### src/rtl/mem_stage.sv
// EX/MEM latch plus data-memory req/ack controller: a non-memory op or zero-wait access takes 1 cycle, an N-cycle access takes N.
// While a request is pending the stage stalls upstream, holds its latch and sends bubbles to MEM/WB; a request is forced to complete after TIMEOUT cycles.
module mem_stage #(
  parameter int unsigned TIMEOUT = 16
) (
  input  logic        clk_i,
  input  logic        rst_i,
  input  logic        valid_i,
  input  logic        flush_i,
  input  logic [1:0]  WB_i,
  input  logic [1:0]  M_i,
  input  logic [4:0]  RDaddr_i,
  input  logic [31:0] ALUdata_i,
  input  logic [31:0] WriteData_i,
  output logic        mem_req_o,
  output logic        mem_we_o,
  output logic [31:0] mem_addr_o,
  output logic [31:0] mem_wdata_o,
  input  logic        mem_ack_i,
  input  logic [31:0] mem_rdata_i,
  output logic        stall_o,
  output logic [1:0]  WB_o,
  output logic [4:0]  RDaddr_o,
  output logic [31:0] ALUdata_o,
  output logic [31:0] DataMem_o,
  output logic        err_o
);

  typedef enum logic {IDLE = 1'b0, REQ = 1'b1} state_t;

  state_t      state_q, state_d;
  logic [7:0]  cnt_q, cnt_d;
  logic        err_q, err_d;
  logic        v_q, v_d;
  logic [1:0]  wb_q, wb_d;
  logic [1:0]  m_q, m_d;
  logic [4:0]  rd_q, rd_d;
  logic [31:0] alu_q, alu_d;
  logic [31:0] wd_q, wd_d;

  logic memop;
  logic timeout;
  logic done;

  assign memop   = v_q & (m_q[0] | m_q[1]);
  assign timeout = (state_q == REQ) & (cnt_q == 8'(TIMEOUT - 1));
  assign done    = ~memop | mem_ack_i | timeout;

  assign mem_req_o   = memop;
  assign mem_we_o    = m_q[0];
  assign mem_addr_o  = alu_q;
  assign mem_wdata_o = wd_q;

  assign stall_o   = memop & ~done;
  assign WB_o      = (v_q & done) ? wb_q : 2'b00;
  assign RDaddr_o  = rd_q;
  assign ALUdata_o = alu_q;
  // A timed-out read has no ack, so it naturally returns zero here.
  assign DataMem_o = (v_q & m_q[1] & mem_ack_i) ? mem_rdata_i : 32'd0;
  assign err_o     = err_q;

  always_comb begin
    v_d   = v_q;
    wb_d  = wb_q;
    m_d   = m_q;
    rd_d  = rd_q;
    alu_d = alu_q;
    wd_d  = wd_q;
    if (!stall_o) begin
      v_d   = valid_i & ~flush_i;
      wb_d  = WB_i;
      m_d   = M_i;
      rd_d  = RDaddr_i;
      alu_d = ALUdata_i;
      wd_d  = WriteData_i;
    end
  end

  always_comb begin
    state_d = state_q;
    cnt_d   = cnt_q;
    err_d   = err_q | (timeout & ~mem_ack_i);
    case (state_q)
      IDLE: begin
        if (memop && !mem_ack_i) begin
          state_d = REQ;
          cnt_d   = 8'd1;
        end
      end
      REQ: begin
        if (done) begin
          state_d = IDLE;
          cnt_d   = 8'd0;
        end else begin
          cnt_d = cnt_q + 8'd1;
        end
      end
      default: begin
        state_d = IDLE;
        cnt_d   = 8'd0;
      end
    endcase
  end

  always_ff @(posedge clk_i) begin
    if (rst_i) begin
      state_q <= IDLE;
      cnt_q   <= 8'd0;
      err_q   <= 1'b0;
      v_q     <= 1'b0;
      wb_q    <= 2'b00;
      m_q     <= 2'b00;
      rd_q    <= 5'd0;
      alu_q   <= 32'd0;
      wd_q    <= 32'd0;
    end else begin
      state_q <= state_d;
      cnt_q   <= cnt_d;
      err_q   <= err_d;
      v_q     <= v_d;
      wb_q    <= wb_d;
      m_q     <= m_d;
      rd_q    <= rd_d;
      alu_q   <= alu_d;
      wd_q    <= wd_d;
    end
  end

endmodule

### config.mk
export PLATFORM = asap7
export DESIGN_NAME = mem_stage
export DESIGN_NICKNAME = d
export VERILOG_FILES = /design/src/rtl/mem_stage.sv
export SDC_FILE = /design/constraint.sdc
export NUM_CORES = 1
export LEC_CHECK = 0
export BUFFER_PORTS_ARGS = -buffer_cell BUFx2_ASAP7_75t_R
export CAP_MARGIN = 20
export CORE_MARGIN = 1.5
export CORE_UTILIZATION = 40
export CORNER = TC
export CTS_CLUSTER_SIZE = 24
export DETAILED_ROUTE_END_ITERATION = 6
export PLACE_DENSITY = 0.81
export SLEW_MARGIN = 20
export SYNTH_ARGS = -nofsm -noshare
export SYNTH_HDL_FRONTEND = slang
export SYNTH_SLANG_ARGS = --single-unit
export TNS_END_PERCENT = 20
### constraint.sdc
# times in ps, capacitances in fF
create_clock -name clk_i -period 580 [get_ports clk_i]
set_input_delay 174 -clock clk_i [delete_from_list [all_inputs] [get_ports clk_i]]
set_output_delay 174 -clock clk_i [all_outputs]
set_load 3 [all_outputs]
==> impl_metrics.json, run 1 <==
{
  "syn_inst": 473,
  "syn_avg_cell_area_sq_um": 0.121,
  "viasPerCell": 6.53,
  "drt-initial-drc-count": 108,
  "layout-drive-gt1-share_pct": 58.2,
  "pwr-share-clk_pct": 31.7,
  "drc": 0,
  "die_y_um": 15.0,
  "globalplace.congestion": 0.640,
  "clk_pin_slew_worst_paths_ps": 25,
  "hold_path.class": "reg2reg",
  "cp.required_ps": 406,
  "synth_warnings": 1,
  "slew_headroom_pct": 44.0,
  "root_buffer": "BUFx4",
  "die_area_sq_um": 224,
  "ir_drop_v": 0.00201,
  "die_w_um": 15.0,
  "syn_area_sq_um": 57.3,
  "coreArea_sq_um": 139,
  "nNetsFinal": 780,
  "tns_ps": 0,
  "cts_hold_buf": 0,
  "power_density_mw_per_mm2": 4970,
  "critPathCaptureType": "output pin",
  "cts_tree": "done",
  "drv_slew": 0,
  "dr_wl_m4_um": 237,
  "seq_area_frac_synth_pct": 42.7,
  "drt-pass1-iter-count": 4,
  "synth.area.top_cells": "DFFHQNx1 (43%), OA211x2 (15%), AO21x1 (12%), BUFx2 (7.5%), INVx1 (6.6%)",
  "diodes": 0,
  "grt_pass1_wl_mm": 2.45,
  "worstSetupPathType": "reg2out",
  "layout_min_cycle_time_ps": 517,
  "finalHoldViolCount": 0,
  "intPower_uw": 275,
  "ys_ff_latch": 84,
  "finClkSkew_ps": 3.73,
  "wl_m2_um": 640,
  "setup_ws_ps": 62.8,
  "grt_pass1_vias": 4544,
  "setup_viol": 0,
  "switching_power_uw": 96.5,
  "outcome": "finished clean",
  "wl_m3_um": 640,
  "grt_max_degree": 73,
  "crit_fanout": 7,
  "clk-insertion-delay-late_ps": 64,
  "grt.total_usage_pct": 8.49,
  "syn_nets": 583,
  "cp-start-kind": "flip-flop",
  "clock_sinks": 84,
  "finish.utilization_pct": 54.0,
  "ys_types": 25,
  "clockBufferDepth": 2,
  "arrival_ps": 343,
  "rsz0062_at_grt": "false",
  "final_cell_mix": "BUFx2 (250), INVx1 (85), DFFHQNx1 (84), AO21x1 (76), OA211x2 (72)",
  "power_frac_seq_pct": 48.6,
  "pre_cts_slack_ps": 65.0,
  "cts_setup_buffers": 0,
  "hpwl_mm": 1.25,
  "io_buffers": 248,
  "vias": 4973,
  "r2r_start": "cnt_q[0]",
  "synth_ff_type": "DFFHQNx1",
  "h-tree-depth": 3,
  "instances_no_fill": 761,
  "max_freq_mhz": 1930,
  "fin_crit_sh_pct": 89.2,
  "layout_commonest_cell": "BUFx2",
  "routedWlPerCell_um": 2.14,
  "cts_resized": 0,
  "ant_nets": 0,
  "worstHoldStart": "err_o",
  "pwr-share-comb_pct": 19.7,
  "critPathLaunch": "cnt_q[0]",
  "fp-row-count": 43,
  "leakagePower_nw": 68.6,
  "cts_buffers": 9,
  "switching_share_pct": 26.0,
  "maxCapViolCount": 0,
  "initial_utilization_pct": 41.4,
  "yosys.area.top_type_share_pct": 42.7,
  "post-place-cells": 745,
  "synth_area_leader_cell": "DFFHQNx1",
  "syn_to_final_growth_pct": 30.5,
  "worstMarginPinSlew_ps": 179,
  "async_reset_ff_share_pct": 0,
  "io_pins": 249,
  "overflow": 0,
  "routed_wirelength_mm": 1.63
}
## per-layer routing
metal / part of all wire (%) / track usage (%) / vias to the layer above
M5: 6.9 / 4.35 / 0
M4: 15 / 4.73 / 92
M6: 0 / 0 / 0
M1: - / - / 1935
M2: 39 / 19.3 / 2534
M3: 39 / 13.9 / 412
M7: 0 / 0 / -
## cell usage after synthesis (3+ instances only)
cell type   n
OA21x2      7
AO21x1     76
AO32x1      3
AND3x1      6
BUFx6f     10
DFFHQNx1   84
NOR2x1      8
BUFx2      59
AND2x2     37
OA211x2    72
NAND2x1     5
INVx1      86
AND4x1      3
## path summary, 6_finish.rpt
path	depth (start not counted)	to	slack (ps)
worst min register to register	2	err_o	66
worst max register to register	5	ALUdata_o[9]	190
worst min-delay path	2	err_o	66
worst max-delay path	5	WB_o[1]	63
## registers in the layout, indices dropped and copies added (netlist names)
name         count
state_q          1
RDaddr_o         5
wb_q             2
cnt_q            8
err_o            1
ALUdata_o       32
m_q              2
mem_wdata_o     32
v_q              1
## per-stage QoR
step	hold WS (ps)	total power [mW]	area, sq um
2_1_floorplan	64.8	0.234	57.3
3_3_place_gp	66.8	0.260	72.8
3_5_place_dp	67.3	0.261	72.8
4_1_cts	67.0	0.374	74.8
5_1_grt	68.7	0.382	74.8
6_report	66.3	0.372	74.8
## final cells by class
type                       instances  area [sq um]
tap                               86          2.51
inverter                          87          3.83
fill                             718          63.8
sequential                        84          24.5
clock buffer                      14          1.82
multi-input combinational        233          23.2
clock inverter                     2         0.146
timing repair buffer             255          18.7
## power by group through the flow
stage                     sequential, mW  clock (mW)  combinational [mW]
final                              0.181       0.118              0.0730
after detailed placement           0.187           0              0.0733
after global routing               0.181       0.125              0.0764
after CTS                          0.181       0.120              0.0736
after floorplan                    0.187           0              0.0471
after global placement             0.187           0              0.0727
## critical path: stages (launching register included)
cell,delay (ps)
DFFHQNx1,78
OR4x1,56
OR5x1,67
AO21x1,37
NOR2x1,14
BUFx2,26
## cell families (layout without fill, tap and decap cells)
| group | count (synthesis) | in the layout | synth area share [%] |
|---|---|---|---|
| AOI/OAI and AO/OA | 163 | 163 | 29.3 |
| xor gates and xnor gates | 1 | 1 | 0.280 |
| buffers and inverters | 156 | 358 | 16.7 |
| DFF | 84 | 84 | 42.7 |
| and+or+nand+nor | 69 | 69 | 11.0 |
No activity file was read; power rests on OpenSTA's default activity.
==> run 2, diff against run 1 <==
--- a/config.mk
+++ b/config.mk
@@ -5,14 +5,14 @@
 export SDC_FILE = /design/constraint.sdc
 export NUM_CORES = 1
 export LEC_CHECK = 0
-export BUFFER_PORTS_ARGS = -buffer_cell BUFx2_ASAP7_75t_R
 export CAP_MARGIN = 20
 export CORE_MARGIN = 1.5
-export CORE_UTILIZATION = 40
+export CORE_UTILIZATION = 37
 export CORNER = TC
 export CTS_CLUSTER_SIZE = 24
 export DETAILED_ROUTE_END_ITERATION = 6
-export PLACE_DENSITY = 0.81
+export DONT_BUFFER_PORTS = 1
+export PLACE_DENSITY = 0.62
 export SLEW_MARGIN = 20
 export SYNTH_ARGS = -nofsm -noshare
 export SYNTH_HDL_FRONTEND = slang
==> run 2 against run 1 <==
Effect of this change:
- global-route usage down 1.7 points
- final area down 24%
- clock power about the same
- die area up 6.5%
- worst hold slack better by 5.9 ps
- first-iteration DRC count up 6.5%
- critical path type unchanged
==> impl_metrics.json, run 2 (synthesis results as in run 1) <==
{
  "intPower_uw": 255,
  "fillCellCount": 689,
  "hold_path.class": "reg2reg",
  "grt.total_usage_pct": 6.78,
  "globalplace.congestion": 0.545,
  "clockBufferDepth": 2,
  "worstSetupPathType": "reg2out",
  "root_buffer": "BUFx4",
  "fin_crit_sh_pct": 86.5,
  "pwr-share-clk_pct": 34.5,
  "initial_utilization_pct": 38.0,
  "cts_buffers": 9,
  "crit_chain": "OR4x1 > OR5x1 > AO21x1 > NOR2x1",
  "critPathCaptureType": "output pin",
  "tns_ps": 0,
  "max_freq_mhz": 1990,
  "ir_drop_v": 0.00136,
  "wl_m3_um": 547,
  "arrival_ps": 328,
  "leakagePower_nw": 47.6,
  "crit_buf_inv": 0,
  "cpMaxStageDelayCell": "DFFHQNx1",
  "seq_area_sq_um": 24.5,
  "coreArea_sq_um": 151,
  "power_density_mw_per_mm2": 6090,
  "wl_m2_um": 528,
  "instances_no_fill": 517,
  "pwr-share-comb_pct": 13.3,
  "die_y_um": 15.4,
  "rr_worst_depth": 5,
  "routedWlPerCell_um": 2.71,
  "cts_tree": "done",
  "multi_input_area_sq_um": 23.2,
  "clock_sinks": 84,
  "die_area_sq_um": 239,
  "io_buffers": 0,
  "crit_fanout": 7,
  "clk-insertion-delay-late_ps": 64,
  "h-tree-depth": 3,
  "slowest_delay_ps": 78,
  "hpwl_mm": 1.06,
  "holdPathStages": 2,
  "grt_max_degree": 73,
  "drv_slew": 0,
  "setup_viol": 0,
  "drt-initial-drc-count": 115,
  "switching_power_uw": 90.5,
  "maxCapViolCount": 0,
  "clk_pin_slew_worst_paths_ps": 26,
  "power_uw": 346,
  "path_depth": 4,
  "cts_setup_buffers": 0,
  "grt_pass1_vias": 3473,
  "io_pins": 249,
  "layout_min_cycle_time_ps": 502,
  "dr_wl_m4_um": 229,
  "top_usage_layer": "M2",
  "grt_pass1_wl_mm": 2.05,
  "gr-usage-m2_pct": 14.4,
  "grt.m3_usage_pct": 11.1,
  "rsz0062_at_grt": "false",
  "path_delay_family": "simple AND/OR/NAND/NOR gates",
  "outcome": "finished clean",
  "routed_wirelength_mm": 1.40,
  "final_cell_mix": "INVx1 (85), DFFHQNx1 (84), AO21x1 (76), OA211x2 (72), AND2x2 (37)",
  "cts_hold_buf": 0,
  "post-place-cells": 501,
  "cp.required_ps": 406,
  "layout-drive-gt1-share_pct": 34.0,
  "fp-row-count": 45,
  "overflow": 0,
  "finalHoldViolCount": 0,
  "layout_commonest_cell": "INVx1",
  "cts_resized": 0,
  "syn_to_final_growth_pct": -0.941,
  "finClkSkew_ps": 3.68,
  "nNetsFinal": 532,
  "viasPerCell": 7.66,
  "cp-start-kind": "flip-flop",
  "switching_share_pct": 26.2,
  "slew_headroom_pct": 40.0,
  "worstMarginPinSlew_ps": 192,
  "ant_nets": 0,
  "vias": 3961,
  "drt-pass1-iter-count": 3,
  "use_m4_pct": 5.24,
  "drc": 0,
  "power_frac_seq_pct": 52.2,
  "diodes": 0,
  "die_w_um": 15.4
}
[run 2: changes by cell type in the layout (fill, tap and decap cells not counted)]
cell | before | now
BUFx2 | 250 | 2
BUFx3 | 6 | 7
BUFx6f | 1 | 0
[run 2: final cells by class]
class / instances / share of cell area, %
repair buffers: 7 / 1.08
clock buffers: 14 / 3.21
inverters: 87 / 6.76
flip-flops and latches: 84 / 43.2
multi-input cells: 233 / 40.9
clock inverters: 2 / 0.257
well taps: 90 / 4.62
[run 2: power by group through the flow]
stage,clock (mW),combinational (mW),sequential [mW]
3_3_place_gp,0,0.0457,0.187
4_1_cts,0.121,0.0463,0.181
2_1_floorplan,0,0.0471,0.187
6_report,0.119,0.0459,0.181
3_5_place_dp,0,0.0461,0.187
5_1_grt,0.126,0.0480,0.181
[run 2: path summary, 6_finish.rpt]
check            from           end  slack [ps]
max reg2reg  cnt_q[0]  ALUdata_o[5]         198
max          cnt_q[0]       WB_o[1]          78
min reg2reg     err_o         err_o          72
min             err_o         err_o          72
[run 2: stage by stage]
stage          hold slack [ps]  cell area, sq um  worst slack, ps  util, %
6_report                  72.2              56.8             78.4     37.6
3_3_place_gp              72.5              54.8              123     36.3
3_5_place_dp              71.5              54.8              123     36.3
4_1_cts                   72.5              56.8             73.7     37.6
2_1_floorplan             64.8              57.3             88.7        -
5_1_grt                   74.7              56.8             63.4     37.6
[run 2: routing by layer]
layer / vias to the layer above / part of all wire, %
M5: 2 / 6.8
M6: 0 / 0
M2: 2029 / 38
M1: 1439 / -
M4: 141 / 16
M3: 350 / 39
M7: - / 0
[run 2: tightest hold or removal path: cells and delay by family (launching register included)]
family | cells | cell delay (ps)
flops | 1 | 58
compound gates | 1 | 22
simple gates | 1 | 8
